This run uses the IHP SG13G2 PDK with a modified .lib file. The gates' delay, capacitance and power values were changed, so the results differ from those of the original IHP SG13G2. The other PDK files (.lef, .gds, wire RC) are unchanged.

**config.mk**
```make
export PLATFORM = ihp-sg13g2
export DESIGN_NAME = decoder16_scan_seq
export DESIGN_NICKNAME = d
export VERILOG_FILES = /design/src/rtl/decoder16_scan_seq_pkg.sv /design/src/rtl/scan_dwell_cnt.sv /design/src/rtl/decoder16_scan_seq.sv
export SDC_FILE = /design/constraint.sdc
export NUM_CORES = 1
export LEC_CHECK = 0
export ABC_CLOCK_PERIOD_IN_PS = 3400
export BUFFER_PORTS_ARGS = -buffer_cell sg13g2_buf_2
export CORE_ASPECT_RATIO = 1.5
export CORE_UTILIZATION = 45
export CTS_CLUSTER_DIAMETER = 120
export CTS_CLUSTER_SIZE = 5
export DETAILED_ROUTE_END_ITERATION = 10
export LIB_FILES = /design/modified/sg13g2_stdcell_typ_1p20V_25C.lib
export PLACE_DENSITY = 0.76
export SKIP_LAST_GASP = 1
export SLEW_MARGIN = 20
export SYNTH_ARGS = -nofsm -noshare
export SYNTH_HDL_FRONTEND = slang
export SYNTH_SLANG_ARGS = --single-unit
```
**constraint.sdc**
```tcl
create_clock -name clk -period 3.4 [get_ports clk]
set_input_delay 0.17 -clock clk [delete_from_list [all_inputs] [get_ports clk]]
set_output_delay 0.17 -clock clk [all_outputs]
set_load 0.01 [all_outputs]
```
**src/rtl/decoder16_scan_seq_pkg.sv**
```systemverilog
// Shared definitions for the decoder16 scan sequencer: state encoding and
// default widths used by the sequencer top and its dwell counter.
package decoder16_scan_seq_pkg;

    // Default select width; the downstream decoder has 2**N outputs.
    localparam int N_DEF       = 4;

    // Default width of the dwell counter and of the dwell input.
    localparam int DWELL_W_DEF = 8;

    // Sequencer states, binary encoded.
    //   ST_IDLE : waiting for start, outputs quiet (sel holds last value)
    //   ST_RUN  : stepping sel from first to last
    //   ST_FIN  : one-cycle completion state that carries the done pulse
    typedef enum logic [1:0] {
        ST_IDLE = 2'd0,
        ST_RUN  = 2'd1,
        ST_FIN  = 2'd2
    } state_t;

endpackage : decoder16_scan_seq_pkg

```
**src/rtl/scan_dwell_cnt.sv**
```systemverilog
// Dwell counter for the scan sequencer. Counts up while enabled, returns to
// zero on clear, and flags terminal count when the count equals the limit.
module scan_dwell_cnt #(
    parameter int W = 8
) (
    input  logic         i_clk,
    input  logic         i_rst_n,
    input  logic         i_clr,
    input  logic         i_en,
    input  logic [W-1:0] i_limit,
    output logic         o_tc
);

    logic [W-1:0] r_cnt;

    // Count register: clear wins over enable; the sequencer clears on every
    // index change, so the count never runs past the limit.
    always_ff @(posedge i_clk or negedge i_rst_n) begin
        if (!i_rst_n) begin
            r_cnt <= '0;
        end else if (i_clr) begin
            r_cnt <= '0;
        end else if (i_en) begin
            r_cnt <= r_cnt + {{(W-1){1'b0}}, 1'b1};
        end
    end

    // Terminal count: the current index has been held for limit+1 cycles
    // once this is seen in the cycle the index was loaded plus limit more.
    always_comb begin
        o_tc = (r_cnt == i_limit);
    end

endmodule : scan_dwell_cnt

```
**src/rtl/decoder16_scan_seq.sv**
```systemverilog
// Scan sequencer feeding decoder16: steps a registered index from first to
// last, holding each value dwell+1 clocks, in one-shot or looping mode.
//
// Output qualifier: sel_valid is a pure valid with no ready. While sel_valid
// is high, sel (and the decoder output it drives) names the active index;
// while it is low, sel may hold a stale value and must be ignored. step marks
// each cycle in which sel has just taken a new value, and done marks the one
// cycle after a one-shot scan finishes. All outputs come straight from flops.
import decoder16_scan_seq_pkg::*;

module decoder16_scan_seq #(
    parameter int N       = N_DEF,
    parameter int DWELL_W = DWELL_W_DEF
) (
    input  logic               clk,
    input  logic               rst_n,
    input  logic               start,
    input  logic               stop,
    input  logic               mode_loop,
    input  logic [N-1:0]       first,
    input  logic [N-1:0]       last,
    input  logic [DWELL_W-1:0] dwell,
    output logic [N-1:0]       sel,
    output logic               sel_valid,
    output logic               step,
    output logic               busy,
    output logic               done,
    output state_t             dbg_state
);

    // State and output registers.
    state_t             r_state;
    logic [N-1:0]       r_sel;
    logic               r_sel_valid;
    logic               r_step;
    logic               r_busy;
    logic               r_done;

    // Configuration captured when a scan starts; inputs are ignored after.
    logic [N-1:0]       r_first_q;
    logic [N-1:0]       r_last_q;
    logic [DWELL_W-1:0] r_dwell_q;
    logic               r_loop_q;

    // Next-state and control terms from the FSM decode.
    state_t             w_state_nxt;
    logic [N-1:0]       w_sel_nxt;
    logic               w_sel_valid_nxt;
    logic               w_step_nxt;
    logic               w_busy_nxt;
    logic               w_done_nxt;
    logic               w_capture;
    logic               w_cnt_clr;
    logic               w_cnt_en;
    logic               w_tc;
    logic [N-1:0]       w_sel_inc;

    // Dwell timing for the index currently on sel.
    scan_dwell_cnt #(
        .W (DWELL_W)
    ) u_dwell_cnt (
        .i_clk   (clk),
        .i_rst_n (rst_n),
        .i_clr   (w_cnt_clr),
        .i_en    (w_cnt_en),
        .i_limit (r_dwell_q),
        .o_tc    (w_tc)
    );

    // Next index with natural modulo-2**N wrap, so first>last scans through 0.
    always_comb begin
        w_sel_inc = r_sel + {{(N-1){1'b0}}, 1'b1};
    end

    // FSM next-state and next-output decode. stop outranks both start and
    // an index advance; start is only looked at in IDLE.
    always_comb begin
        w_state_nxt     = r_state;
        w_sel_nxt       = r_sel;
        w_sel_valid_nxt = r_sel_valid;
        w_step_nxt      = 1'b0;
        w_busy_nxt      = r_busy;
        w_done_nxt      = 1'b0;
        w_capture       = 1'b0;
        w_cnt_clr       = 1'b0;
        w_cnt_en        = 1'b0;

        case (r_state)
            ST_IDLE: begin
                w_cnt_clr = 1'b1;
                if (start && !stop) begin
                    w_capture       = 1'b1;
                    w_state_nxt     = ST_RUN;
                    w_sel_nxt       = first;
                    w_sel_valid_nxt = 1'b1;
                    w_busy_nxt      = 1'b1;
                    w_step_nxt      = 1'b1;
                end
            end

            ST_RUN: begin
                if (stop) begin
                    // Abort: sel keeps its value, no done pulse.
                    w_state_nxt     = ST_IDLE;
                    w_sel_valid_nxt = 1'b0;
                    w_busy_nxt      = 1'b0;
                    w_cnt_clr       = 1'b1;
                end else if (w_tc) begin
                    w_cnt_clr = 1'b1;
                    if (r_sel != r_last_q) begin
                        w_sel_nxt  = w_sel_inc;
                        w_step_nxt = 1'b1;
                    end else if (r_loop_q) begin
                        w_sel_nxt  = r_first_q;
                        w_step_nxt = 1'b1;
                    end else begin
                        // One-shot complete: sel holds last, done for one cycle.
                        w_state_nxt     = ST_FIN;
                        w_sel_valid_nxt = 1'b0;
                        w_busy_nxt      = 1'b0;
                        w_done_nxt      = 1'b1;
                    end
                end else begin
                    w_cnt_en = 1'b1;
                end
            end

            ST_FIN: begin
                w_cnt_clr   = 1'b1;
                w_state_nxt = ST_IDLE;
            end

            default: begin
                w_cnt_clr       = 1'b1;
                w_state_nxt     = ST_IDLE;
                w_sel_valid_nxt = 1'b0;
                w_busy_nxt      = 1'b0;
            end
        endcase
    end

    // State and output registers; reset clears everything immediately.
    always_ff @(posedge clk or negedge rst_n) begin
        if (!rst_n) begin
            r_state     <= ST_IDLE;
            r_sel       <= '0;
            r_sel_valid <= 1'b0;
            r_step      <= 1'b0;
            r_busy      <= 1'b0;
            r_done      <= 1'b0;
        end else begin
            r_state     <= w_state_nxt;
            r_sel       <= w_sel_nxt;
            r_sel_valid <= w_sel_valid_nxt;
            r_step      <= w_step_nxt;
            r_busy      <= w_busy_nxt;
            r_done      <= w_done_nxt;
        end
    end

    // Configuration capture on an accepted start.
    always_ff @(posedge clk or negedge rst_n) begin
        if (!rst_n) begin
            r_first_q <= '0;
            r_last_q  <= '0;
            r_dwell_q <= '0;
            r_loop_q  <= 1'b0;
        end else if (w_capture) begin
            r_first_q <= first;
            r_last_q  <= last;
            r_dwell_q <= dwell;
            r_loop_q  <= mode_loop;
        end
    end

    // Registered outputs straight to the ports.
    always_comb begin
        sel       = r_sel;
        sel_valid = r_sel_valid;
        step      = r_step;
        busy      = r_busy;
        done      = r_done;
        dbg_state = r_state;
    end

endmodule : decoder16_scan_seq

```
**ihp-sg13g2_excerpts/config.mk**
```make
# Excerpt of ihp-sg13g2/config.mk
# The design's config.mk overrides what is set with ?=.
export DONT_USE_CELLS += \
sg13g2_lgcp_1 \
sg13g2_sighold \
sg13g2_slgcp_1 \
sg13g2_dfrbp_2
export MIN_ROUTING_LAYER    ?= Metal2
export MAX_ROUTING_LAYER    ?= Metal5
```
**ihp-sg13g2_excerpts/tech.lef**
```lef
# Excerpt of ihp-sg13g2/lef/sg13g2_tech.lef
LAYER Metal2
  TYPE ROUTING ;
  DIRECTION VERTICAL ;
  PITCH 0.48 ;
  WIDTH 0.20 ;
END Metal2
LAYER Metal3
  TYPE ROUTING ;
  DIRECTION HORIZONTAL ;
  PITCH 0.42 ;
  WIDTH 0.20 ;
END Metal3
LAYER Metal4
  TYPE ROUTING ;
  DIRECTION VERTICAL ;
  PITCH 0.48 ;
  WIDTH 0.20 ;
END Metal4
LAYER Metal5
  TYPE ROUTING ;
  DIRECTION HORIZONTAL ;
  PITCH 0.42 ;
  WIDTH 0.20 ;
END Metal5
# Excerpt of ihp-sg13g2/lef/sg13g2_stdcell.lef
SITE CoreSite
  CLASS CORE ;
  SIZE 0.48 BY 3.78 ;
END CoreSite
```
**ihp-sg13g2_excerpts/setRC.tcl**
```tcl
# Excerpt of ihp-sg13g2/setRC.tcl
# Resistance in kohm and capacitance in pF, per um of wire. Final timing uses extracted values instead.
set_layer_rc -layer Metal2 -resistance 2.53519E-03 -capacitance 1.69121E-04
set_layer_rc -layer Metal3 -resistance 1.54329E-03 -capacitance 1.82832E-04
set_layer_rc -layer Metal4 -resistance 6.31424E-04 -capacitance 1.66454E-04
set_layer_rc -layer Metal5 -resistance 6.84051E-04 -capacitance 8.57431E-05
set_wire_rc -signal -resistance 2.07259E-03 -capacitance 1.73072E-04
set_wire_rc -clock -resistance 2.48603E-03 -capacitance 1.44812E-04
```
**ihp-sg13g2_excerpts/modified/cells.lib**
```liberty
/* modified .lib: these are not the original PDK's values */
/* An excerpt, not the whole library; the values are the modified ones that the flow read. Cells:
   for some kinds of gate, the type with the most instances after synthesis. It also covers part of
   the worst setup path after layout. Some of that path's arcs have their delay table, with only the
   index points near the path's slews and loads. Where several tables fit an arc's edges, the
   slowest sets its delay; tables that set no delay on this path are left out. Further tables are
   examples, with their first few index points only. Other cells, attributes and tables are omitted.
   */
/* /design/modified/sg13g2_stdcell_typ_1p20V_25C.lib (modified) */
library (sg13g2_stdcell_typ_1p20V_25C) {
  delay_model : table_lookup;
  capacitive_load_unit (1,pf);
  leakage_power_unit : "1pW";
  time_unit : "1ns";
  voltage_unit : "1V";
  input_threshold_pct_fall : 50;
  input_threshold_pct_rise : 50;
  nom_voltage : 1.2;
  output_threshold_pct_fall : 50;
  output_threshold_pct_rise : 50;
  slew_lower_threshold_pct_fall : 20;
  slew_lower_threshold_pct_rise : 20;
  slew_upper_threshold_pct_fall : 80;
  slew_upper_threshold_pct_rise : 80;
  power_lut_template (POWER_7x7ds1) {
    variable_1 : input_transition_time;
    variable_2 : total_output_net_capacitance;
  }
  lu_table_template (TIMING_DELAY_7x7ds1) {
    variable_1 : input_net_transition;
    variable_2 : total_output_net_capacitance;
  }
  power_lut_template (passive_POWER_7x1ds1) {
    variable_1 : input_transition_time;
  }
  cell (sg13g2_a21o_1) {
    area : 12.7008;
    cell_leakage_power : 270.686;
    pin (X) {
      direction : "output";
      function : "((A1*A2)+B1)";
      max_capacitance : 0.3;
      timing () {
        related_pin : "A2";
        timing_sense : positive_unate;
        timing_type : combinational;
        when : "!B1";
        cell_fall (TIMING_DELAY_7x7ds1) {
          index_1 ("0.0186, 0.0966, 0.174, 0.3294");
          index_2 ("0.001, 0.0234");
          values ( \
            "0.0975364, 0.160082", \
            "0.12785, 0.191034", \
            "0.148946, 0.213465", \
            "0.18043, 0.247903" \
          );
        }
      }
    }
    pin (A1) {
      direction : "input";
      capacitance : 0.00277193;
      rise_capacitance : 0.00276418;
      fall_capacitance : 0.00277969;
    }
    pin (A2) {
      direction : "input";
      capacitance : 0.00286349;
      rise_capacitance : 0.00290842;
      fall_capacitance : 0.00281855;
    }
    pin (B1) {
      direction : "input";
      capacitance : 0.00268426;
      rise_capacitance : 0.00274988;
      fall_capacitance : 0.00261866;
    }
  }
  cell (sg13g2_buf_4) {
    area : 14.5152;
    cell_leakage_power : 543.14;
    pin (X) {
      direction : "output";
      function : "A";
      max_capacitance : 1.2;
      timing () {
        related_pin : "A";
        timing_sense : positive_unate;
        timing_type : combinational;
        cell_rise (TIMING_DELAY_7x7ds1) {
          index_1 ("0.0186, 0.0966, 0.174");
          index_2 ("0.001, 0.0936, 0.156");
          values ( \
            "0.089287, 0.184555, 0.240022", \
            "0.141828, 0.238586, 0.293765", \
            "0.179007, 0.278881, 0.333847" \
          );
        }
      }
    }
    pin (A) {
      direction : "input";
      capacitance : 0.00466471;
      rise_capacitance : 0.00486259;
      fall_capacitance : 0.00446684;
    }
  }
  cell (sg13g2_dfrbpq_1) {
    area : 48.9888;
    cell_leakage_power : 847.457;
    pin (Q) {
      direction : "output";
      function : "IQ";
      max_capacitance : 0.3;
      timing () {
        related_pin : "CLK";
        timing_sense : non_unate;
        timing_type : rising_edge;
        cell_rise (TIMING_DELAY_7x7ds1) {
          index_1 ("0.0186, 0.0966, 0.174");
          index_2 ("0.0234, 0.039, 0.0648");
          values ( \
            "0.250358, 0.299305, 0.380518", \
            "0.293463, 0.342541, 0.42335", \
            "0.322332, 0.371398, 0.452194" \
          );
        }
      }
    }
    pin (CLK) {
      direction : "input";
      capacitance : 0.00265889;
      rise_capacitance : 0.00285058;
      fall_capacitance : 0.00243526;
      internal_power () {
        rise_power (passive_POWER_7x1ds1) {
          index_1 ("0.0186, 0.0966, 0.174");
          values ( \
            "0.0117096, 0.0113001, 0.0113281" \
          );
        }
      }
    }
    pin (D) {
      direction : "input";
      capacitance : 0.00136284;
      rise_capacitance : 0.00135315;
      fall_capacitance : 0.00137253;
    }
    pin (RESET_B) {
      direction : "input";
      capacitance : 0.00488319;
      rise_capacitance : 0.00489273;
      fall_capacitance : 0.00487524;
    }
    ff (IQ,IQN) {
      clear : "RESET_B'";
      clocked_on : "CLK";
      next_state : "D";
    }
  }
  cell (sg13g2_inv_1) {
    area : 5.4432;
    cell_leakage_power : 94.5048;
    pin (Y) {
      direction : "output";
      function : "!(A)";
      max_capacitance : 0.3;
      timing () {
        related_pin : "A";
        timing_sense : negative_unate;
        timing_type : combinational;
        cell_rise (TIMING_DELAY_7x7ds1) {
          index_1 ("0.0186, 0.0966, 0.174");
          index_2 ("0.001, 0.0234, 0.039");
          values ( \
            "0.0220042, 0.0908397, 0.137107", \
            "0.0426217, 0.136296, 0.184406", \
            "0.0529215, 0.172302, 0.226024" \
          );
        }
      }
    }
    pin (A) {
      direction : "input";
      capacitance : 0.00346961;
      rise_capacitance : 0.00353223;
      fall_capacitance : 0.00340701;
    }
  }
  cell (sg13g2_mux2_1) {
    area : 18.144;
    cell_leakage_power : 362.118;
    pin (X) {
      direction : "output";
      function : "(!S*A0)+(S*A1)";
      max_capacitance : 0.3;
      timing () {
        related_pin : "A0";
        timing_sense : positive_unate;
        timing_type : combinational;
        cell_rise (TIMING_DELAY_7x7ds1) {
          index_1 ("0.0186, 0.0966");
          index_2 ("0.001, 0.0234, 0.039");
          values ( \
            "0.0987584, 0.187037, 0.242526", \
            "0.143152, 0.231846, 0.287456" \
          );
        }
      }
      internal_power () {
        related_pin : "S";
        rise_power (POWER_7x7ds1) {
          index_1 ("0.0186, 0.0966, 0.174");
          index_2 ("0.001, 0.0234");
          values ( \
            "0.0124352, 0.0129566", \
            "0.01231, 0.012805", \
            "0.0122673, 0.0126653" \
          );
        }
      }
    }
    pin (A0) {
      direction : "input";
      capacitance : 0.00322544;
      rise_capacitance : 0.00327469;
      fall_capacitance : 0.00317617;
    }
    pin (A1) {
      direction : "input";
      capacitance : 0.00334615;
      rise_capacitance : 0.0033952;
      fall_capacitance : 0.00329709;
    }
    pin (S) {
      direction : "input";
      capacitance : 0.00585836;
      rise_capacitance : 0.00591204;
      fall_capacitance : 0.00580467;
    }
  }
  cell (sg13g2_nand4_1) {
    area : 10.8864;
    cell_leakage_power : 162.082;
    pin (Y) {
      direction : "output";
      function : "!(A*B*C*D)";
      max_capacitance : 0.3;
      timing () {
        related_pin : "D";
        timing_sense : negative_unate;
        timing_type : combinational;
        cell_fall (TIMING_DELAY_7x7ds1) {
          index_1 ("0.0966, 0.174");
          index_2 ("0.0234, 0.039, 0.0648, 0.108");
          values ( \
            "0.524873, 0.74734, 1.11459, 1.72744", \
            "0.567319, 0.79076, 1.15796, 1.77164" \
          );
        }
      }
    }
    pin (A) {
      direction : "input";
      capacitance : 0.00258393;
      rise_capacitance : 0.00261222;
      fall_capacitance : 0.00255562;
    }
    pin (B) {
      direction : "input";
      capacitance : 0.00270931;
      rise_capacitance : 0.00279628;
      fall_capacitance : 0.00262232;
    }
    pin (C) {
      direction : "input";
      capacitance : 0.00272616;
      rise_capacitance : 0.00282458;
      fall_capacitance : 0.00262775;
    }
    pin (D) {
      direction : "input";
      capacitance : 0.00269941;
      rise_capacitance : 0.00280914;
      fall_capacitance : 0.00258968;
    }
  }
  cell (sg13g2_nor2_1) {
    area : 7.2576;
    cell_leakage_power : 79.6066;
    pin (Y) {
      direction : "output";
      function : "!(A+B)";
      max_capacitance : 0.3;
    }
    pin (A) {
      direction : "input";
      capacitance : 0.00288865;
      rise_capacitance : 0.00286157;
      fall_capacitance : 0.00291572;
    }
    pin (B) {
      direction : "input";
      capacitance : 0.00277311;
      rise_capacitance : 0.00284313;
      fall_capacitance : 0.00270307;
    }
  }
  cell (sg13g2_nor4_1) {
    area : 10.8864;
    pin (Y) {
      direction : "output";
      function : "!(A+B+C+D)";
      max_capacitance : 0.3;
      timing () {
        related_pin : "D";
        timing_sense : negative_unate;
        timing_type : combinational;
        cell_rise (TIMING_DELAY_7x7ds1) {
          index_1 ("0.6408, 1.263");
          index_2 ("0.001, 0.0234, 0.039");
          values ( \
            "0.285707, 0.869411, 1.18191", \
            "0.376214, 1.10742, 1.47766" \
          );
        }
      }
    }
    pin (A) {
      direction : "input";
      capacitance : 0.00283741;
      rise_capacitance : 0.00280478;
      fall_capacitance : 0.00287004;
    }
    pin (B) {
      direction : "input";
      capacitance : 0.00285285;
      rise_capacitance : 0.00284418;
      fall_capacitance : 0.00286151;
    }
    pin (C) {
      direction : "input";
      capacitance : 0.00282371;
      rise_capacitance : 0.00283686;
      fall_capacitance : 0.00281056;
    }
    pin (D) {
      direction : "input";
      capacitance : 0.00269096;
      rise_capacitance : 0.00277824;
      fall_capacitance : 0.00260369;
    }
  }
  cell (sg13g2_o21ai_1) {
    area : 9.072;
    cell_leakage_power : 215.288;
    pin (Y) {
      direction : "output";
      function : "!((A1+A2)*B1)";
      max_capacitance : 0.3;
      timing () {
        related_pin : "A2";
        timing_sense : negative_unate;
        timing_type : combinational;
        cell_fall (TIMING_DELAY_7x7ds1) {
          index_1 ("0.3294, 0.6408");
          index_2 ("0.001, 0.0234, 0.039");
          values ( \
            "0.0975259, 0.263746, 0.346146", \
            "0.114377, 0.339585, 0.440742" \
          );
        }
      }
    }
    pin (A1) {
      direction : "input";
      capacitance : 0.00357384;
      rise_capacitance : 0.00367203;
      fall_capacitance : 0.00347566;
    }
    pin (A2) {
      direction : "input";
      capacitance : 0.00354104;
      rise_capacitance : 0.00373919;
      fall_capacitance : 0.00334288;
    }
    pin (B1) {
      direction : "input";
      capacitance : 0.00340221;
      rise_capacitance : 0.0034976;
      fall_capacitance : 0.00330682;
    }
  }
  cell (sg13g2_or4_1) {
    area : 14.5152;
    cell_leakage_power : 117.904;
    pin (X) {
      direction : "output";
      function : "(A+B+C+D)";
      max_capacitance : 0.3;
      timing () {
        related_pin : "A";
        timing_sense : positive_unate;
        timing_type : combinational;
        cell_rise (TIMING_DELAY_7x7ds1) {
          index_1 ("0.0186, 0.0966, 0.174");
          index_2 ("0.001, 0.0234");
          values ( \
            "0.08106, 0.164629", \
            "0.132756, 0.216142", \
            "0.168479, 0.253346" \
          );
        }
      }
    }
    pin (A) {
      direction : "input";
      capacitance : 0.00245846;
      rise_capacitance : 0.00247097;
      fall_capacitance : 0.00244595;
    }
    pin (B) {
      direction : "input";
      capacitance : 0.00237229;
      rise_capacitance : 0.00240564;
      fall_capacitance : 0.00233896;
    }
    pin (C) {
      direction : "input";
      capacitance : 0.00234117;
      rise_capacitance : 0.0023896;
      fall_capacitance : 0.00229275;
    }
    pin (D) {
      direction : "input";
      capacitance : 0.00226318;
      rise_capacitance : 0.00236224;
      fall_capacitance : 0.00216411;
    }
  }
  cell (sg13g2_xnor2_1) {
    area : 14.5152;
    cell_leakage_power : 334.999;
    pin (Y) {
      direction : "output";
      function : "!(A^B)";
      max_capacitance : 0.3;
      timing () {
        related_pin : "A";
        timing_sense : positive_unate;
        timing_type : combinational;
        when : "B";
        cell_rise (TIMING_DELAY_7x7ds1) {
          index_1 ("0.174, 0.3294, 0.6408");
          index_2 ("0.001, 0.0234, 0.039");
          values ( \
            "0.13136, 0.204938, 0.25076", \
            "0.163526, 0.239428, 0.285273", \
            "0.207971, 0.29129, 0.336926" \
          );
        }
      }
      internal_power () {
        related_pin : "B";
        rise_power (POWER_7x7ds1) {
          index_1 ("0.0186, 0.0966, 0.174");
          index_2 ("0.001, 0.0234, 0.039");
          values ( \
            "0.0130456, 0.0129914, 0.0126955", \
            "0.0124927, 0.0127512, 0.0126884", \
            "0.0125018, 0.0127741, 0.0126839" \
          );
        }
      }
    }
    pin (A) {
      direction : "input";
      capacitance : 0.00500339;
      rise_capacitance : 0.00503293;
      fall_capacitance : 0.00497385;
    }
    pin (B) {
      direction : "input";
      capacitance : 0.0045286;
      rise_capacitance : 0.00454755;
      fall_capacitance : 0.00450964;
    }
  }
}
```
# results with the modified .lib
; Word level (Yosys, flattened, before mapping)
; Index checks and enable logic that the tools add are counted.
[totals]
input_bits = 21
wordCells = 70
regBits = 34
[op_classes]
n_eq_ne = 11
n_reduce_logical = 8
n_addsub = 2
n_bitwise = 1
n_mux = 38
[op_table]
columns = cell, n
row1 = 2-to-1 mux 1 bit, 22
row2 = 2-to-1 mux 4 bit, 5
row3 = 2-to-1 mux 8 bit, 2
row4 = 2-to-1 mux 2 bit, 5
row5 = AND reduction 5 bit, 2
row6 = inequality test 3 bit (second input constant), 3
row7 = adder 8 x 1 -> 8 bit (second input constant), 1
row8 = == test 8 bit, 1
row9 = case mux 4 bit (2 select lines), 1
row10 = adder 4 x 1 -> 4 bit (second input constant), 1
row11 = inequality test 2 bit (second input constant), 2
row12 = inequality test 4 bit, 1
row13 = case mux 2 bit (2 select lines), 1
row14 = AND reduction 4 bit, 1
row15 = nonzero test 2 bit, 2
row16 = inequality test 3 x 2 -> 1 bit (second input constant), 1
row17 = case mux 1 bit (3 select lines), 1
row18 = == test 2 x 1 -> 1 bit (second input constant), 1
row19 = == test 2 bit (second input constant), 1
row20 = zero test 2 bit, 1
row21 = inequality test 2 x 1 -> 1 bit (second input constant), 1
row22 = case mux 1 bit (2 select lines), 1
row23 = logical AND 1 bit, 1
row24 = zero test 1 bit, 1
row25 = inverter 1 bit, 1

; Depth between registers and ports, before layout
[depth]
depth_word = 6
mapped_depth = 7

; Hierarchy
; From an unflattened synthesis, not the netlist that was laid out.
[hier_totals]
hier_cells = 147
area_unflattened_um2 = 2993.8
[modules_own_cells]
columns = mod, n_inst, area_each_um2, cells_per_inst
row1 = decoder16_scan_seq, 1, 2171.8, 100
row2 = scan_dwell_cnt, 1, 821.9, 47

; Worst setup path before layout
; No wires, ideal clock.
[synth_path]
kind = reg-to-reg
from = register r_state[0] (netlist: dbg_state[0])
to = register r_sel[0] (netlist: sel[0])
arrival_time_ns = 1.579
n_path_buf = 1
slack_ns = 1.678
required_time_ns = 3.258
synth_period_minus_slack_ns = 1.722
stages_incl_launch_ff = 7
path_cell_list = dfrbpq_1 nor2b_2 nor2b_2 nand3b_1 o21ai_1 buf_4 mux2_1
[synth_via]
elab_chain_cells = 3
[synth_rtl]
columns = element, line
row1 = from (decl), decoder16_scan_seq.sv:32  ; state_t r_state;
row2 = from (signal assigned), decoder16_scan_seq.sv:152  ; r_state <= w_state_nxt;
row3 = == test 2 x 1 -> 1 bit / zero test 2 bit (equally long branches), decoder16_scan_seq.sv:88  ; case (r_state)
row4 = "inequality test 3 bit (no line), or another cell as far along", n/a
row5 = AND reduction 5 bit (no line), n/a
row6 = to (signal assigned), decoder16_scan_seq.sv:153  ; r_sel <= w_sel_nxt;
row7 = to (decl), decoder16_scan_seq.sv:33  ; logic [N-1:0] r_sel;
; Several ways; a longest one is shown, not always the timed one.
; A chain may end at the register's enable or synchronous reset.

; Worst setup path in the final report
[layout_path]
from = register r_sel[0] (netlist: sel[0])
to = register r_busy (netlist: busy)
[layout_via]
elab_chain_cells = 3
[layout_rtl]
columns = element, line
row1 = inequality test 4 bit, decoder16_scan_seq.sv:110  ; if (r_sel != r_last_q) begin
row2 = inequality test 3 bit (no line), n/a
row3 = AND reduction 5 bit (no line), n/a
row4 = to (signal assigned), decoder16_scan_seq.sv:156  ; r_busy <= w_busy_nxt;
row5 = to (decl), decoder16_scan_seq.sv:36  ; logic r_busy;
; Every way passes these cells.

; Cells and area after synthesis, for the excerpt's cell types
[synth_cell_usage]
columns = cell_type, n, total_area_um2
row1 = dfrbpq_1, 34, 1665.6
row2 = mux2_1, 25, 453.6
row3 = xnor2_1, 13, 188.7
row4 = nor2_1, 11, 79.8
row5 = inv_1, 5, 27.2
row6 = o21ai_1, 4, 36.3
row7 = nand4_1, 3, 32.7
row8 = nor4_1, 3, 32.7
row9 = buf_4, 2, 29.0
row10 = or4_1, 1, 14.5
row11 = a21o_1, 1, 12.7
row12 = other types (10), 27, 342.9
row13 = total, 129, 2915.7

; Cell delays on the worst setup path of the routed design
; With extracted wires. A load is pins plus wire; the timer also models wire resistance, so a delay can differ from the table's value at that load.
[layout_launch]
kind = reg-to-reg
launch_clock_arrival_ns = 0.3065
[layout_arcs]
columns = cell_type, pins, edges, input_wire_delay_ns, in_slew_ns, load_cap_pF, cell_delay_ns, out_arrival_ns
row1 = dfrbpq_1, CLK to Q, rise to rise, 0.0000, 0.0497, 0.0383, 0.3141, 0.6206
row2 = xnor2_1, A to Y, rise to rise, 0.0006, 0.1813, 0.0074, 0.1538, 0.7750
row3 = nand4_1, D to Y, rise to fall, 0.0001, 0.1068, 0.0493, 0.8993, 1.6745
row4 = nor4_1, D to Y, fall to rise, 0.0005, 0.9978, 0.0085, 0.5628, 2.2378
row5 = o21ai_1, A2 to Y, rise to fall, 0.0001, 0.5164, 0.0043, 0.1376, 2.3754
row6 = a21o_1, A2 to X, fall to fall, 0.0000, 0.1007, 0.0029, 0.1344, 2.5098
[layout_capture]
arrival_time_ns = 2.5098
required_time_ns = 3.5840
slack_ns = 1.0742

# results with the modified .lib
==> flow_metrics.py <==
metrics = {
    "sta": {
        "postLayoutSetupSlackWorst_ns": 1.07,
        "drv_slew": 0,
        "post-route-period-util_pct": 68.4,
        "hold_ws_ns": 0.0938,
        "period_needed_ns": 2.33,
        "finalSetupTns_ns": 0,
        "fmax_mhz": 430,
        "hold_viol_final": 0,
        "fanout_violations": 0,
        "rsz0062_at_grt": "false",
        "slew_headroom_pct": 60.2,
        "worstMarginPinSlew_ns": 0.998,
        "fin_skew_ns": 0.00616,
        "finalSetupViolations": 0,
    },
    "clocking": {
        "cts_tree": "built",
        "clock_path_buffers": 2,
        "cts_setup_buffers": 0,
        "cts.sinks": 34,
        "cts_max_level": 3,
        "cts.clk_slew.worst_paths_ns": 0.05,
        "cts-resized-gates": 0,
        "clockRootBuffer": "buf_4",
        "cts_made_buffers": 9,
        "clkLatencyLatePin_ns": 0.31,
        "postCtsHoldBufs": 0,
    },
    "route": {
        "wire_per_inst_um": 26.6,
        "avgViaCountPerCell": 5.81,
        "vias": 1022,
        "wl_mm": 4.68,
        "antenna_left": 0,
        "drt_iter0_drc": 75,
        "drcViolationCount": 0,
        "drtPass1Iterations": 4,
    },
    "power": {
        "switchingPower_mw": 0.220,
        "power_frac_clock_pct": 23.0,
        "switching_share_pct": 17.4,
        "leakage_nw": 245,
        "internal_power_mw": 1.05,
        "ir_drop_uv": 1680,
        "seqPwrFrac_pct": 56.2,
        "power_density_nw_per_um2": 378,
        "comb_power_share_pct": 20.9,
        "total_power_mw": 1.27,
    },
    "final_layout": {
        "mostFrequentLayoutCells": "34 x dfrbpq_1, 30 x buf_2, 25 x mux2_1",
        "layout-area-overhead-vs-synth_pct": 14.7,
        "layout_commonest_cell": "dfrbpq_1",
        "antenna_cells": 0,
        "final_nets": 193,
        "layout-drive-gt1-share_pct": 25.0,
        "utilization_pct": 54.2,
    },
    "die": {
        "core_area_um2": 6170,
        "die_y_um": 134,
        "die_x_um": 101,
        "initial_utilization_pct": 47.3,
        "rows": 25,
        "tap_cells": 0,
        "boundaryPins": 31,
        "design.die.area_um2": 13500,
    },
    "grt": {
        "grtUsageTotal_pct": 5.37,
        "antenna_found_initial": 0,
        "grt_start_max_net_pins": 9,
        "grt_pass1_vias": 1149,
        "grt_overflow_total": 0,
        "grt_pass1_wl_mm": 7.39,
    },
    "logic_synthesis": {
        "ys.warnings.count": 1,
        "synthCells": 129,
        "avgSynthCellArea_um2": 22.6,
        "yosysSeqAreaShare_pct": 57.1,
        "yosys.area_share.simple_pct": 9.09,
        "synth_compound_area_share_pct": 1.99,
        "syn-num-nets": 150,
        "synth_comb_area_leader": "multiplexers",
        "synth_top_area_share_pct": 57.1,
        "synth_cell_types": 21,
        "synth-seq-cells": 34,
        "synth_area_leaders": "dfrbpq_1 57%, mux2_1 16%, xnor2_1 6.5%",
        "netlist_area_um2": 2920,
        "synth_mux_area_share_pct": 17.6,
        "yosysTopAreaCell": "dfrbpq_1",
        "synthXorXnorAreaFrac_pct": 11.0,
    },
    "hold_path": {
        "hold_path.class": "input pin to register",
    },
    "critical_path": {
        "critPathCaptureType": "register",
        "reg2reg_slack_ns": 1.07,
        "cp-start-kind": "register",
        "critPathMaxFanout": 8,
        "critPathArrivalTime_ns": 2.51,
        "critical_path_class": "register to register",
        "cp.required_ns": 3.58,
    },
    "run_status": {
        "status": "complete, no violations",
    },
    "placement": {
        "io_buffers": 30,
        "globalplace.congestion": 0.475,
        "dp_slack_ns": 1.12,
        "place_hpwl_mm": 3.59,
    },
    "job": {
        "max_cap_viol_count": 0,
    },
}
## power groups by stage
stage	clock network (mW)	logic (mW)	registers [mW]
finish	0.291	0.264	0.711
global route	0.313	0.284	0.719
CTS	0.297	0.267	0.712
detailed placement	0	0.265	0.720
global placement	0	0.259	0.716
floorplan	0	0.198	0.713
## final cells by class
type / count / area (µm²)
timing repair buffer: 37 / 323
sequential: 34 / 1670
multi-input combinational: 85 / 1160
inverter: 5 / 27.2
fill: 340 / 2820
clock buffer: 15 / 174
## per-stage QoR
step | instance area [µm²] | std cells
after floorplan | 2920 | 129
after global placement | 3170 | 161
after detailed placement | 3170 | 161
after CTS | 3350 | 176
after global routing | 3350 | 176
final | 3350 | 176
## path summary, 6_finish.rpt
| check | end | cells past startpoint | startpoint |
|---|---|---|---|
| worst max-delay path | busy$_DFFE_PN0P_ | 5 | sel[0]$_DFFE_PN0P_ |
| worst max register to register | busy$_DFFE_PN0P_ | 5 | sel[0]$_DFFE_PN0P_ |
| max in group asynchronous | r_first_q[3]$_DFFE_PN0P_ | 3 | rst_n |
| worst min register to register | busy$_DFFE_PN0P_ | 1 | busy$_DFFE_PN0P_ |
| worst min-delay path | r_last_q[0]$_DFFE_PN0P_ | 2 | last[0] |
| min in group asynchronous | u_dwell_cnt.r_cnt[4]$_DFF_PN0_ | 1 | rst_n |
## synth_stat cells, drive strengths merged
cell,number
nand3,3
dfrbpq,34
xor2,9
xnor2,13
nor2,11
nand4,3
nor3,2
buf,5
nor2b,2
nand2,3
a21o,1
a21oi,1
inv,5
o21ai,4
nand3b,1
mux2,28
or4,1
nor4,3
## routing by layer
metal | vias to the layer above | wire, µm | global-route usage [%] | part of all wire, %
Metal1 | 563 | - | - | -
Metal2 | 445 | 2750 | 14.6 | 59
Metal3 | 14 | 1830 | 7.26 | 39
Metal4 | 0 | 110 | 0.353 | 2.3
Metal5 | - | 0 | 0 | 0
## state kept, by name, indices dropped and copies added, names as in the netlist
register	count
busy	1
dbg_state	2
done	1
r_dwell_q	8
r_first_q	4
r_last_q	4
r_loop_q	1
sel	4
step	1
u_dwell_cnt.r_cnt	8
## cells by family after synthesis
kind of cell / after synthesis
AOI/OAI and AO/OA: 6
xor gates and xnor gates: 22
buffers and inverters: 10
DFF: 34
muxes: 28
and+or+nand+nor: 29
## worst max-delay path: stages, from the launching register on
cell and delay, ns:
dfrbpq_1 0.31, xnor2_1 0.15, nand4_1 0.90, nor4_1 0.56, o21ai_1 0.14, a21o_1 0.13
Note: power is estimated with default switching activity, not from simulation.
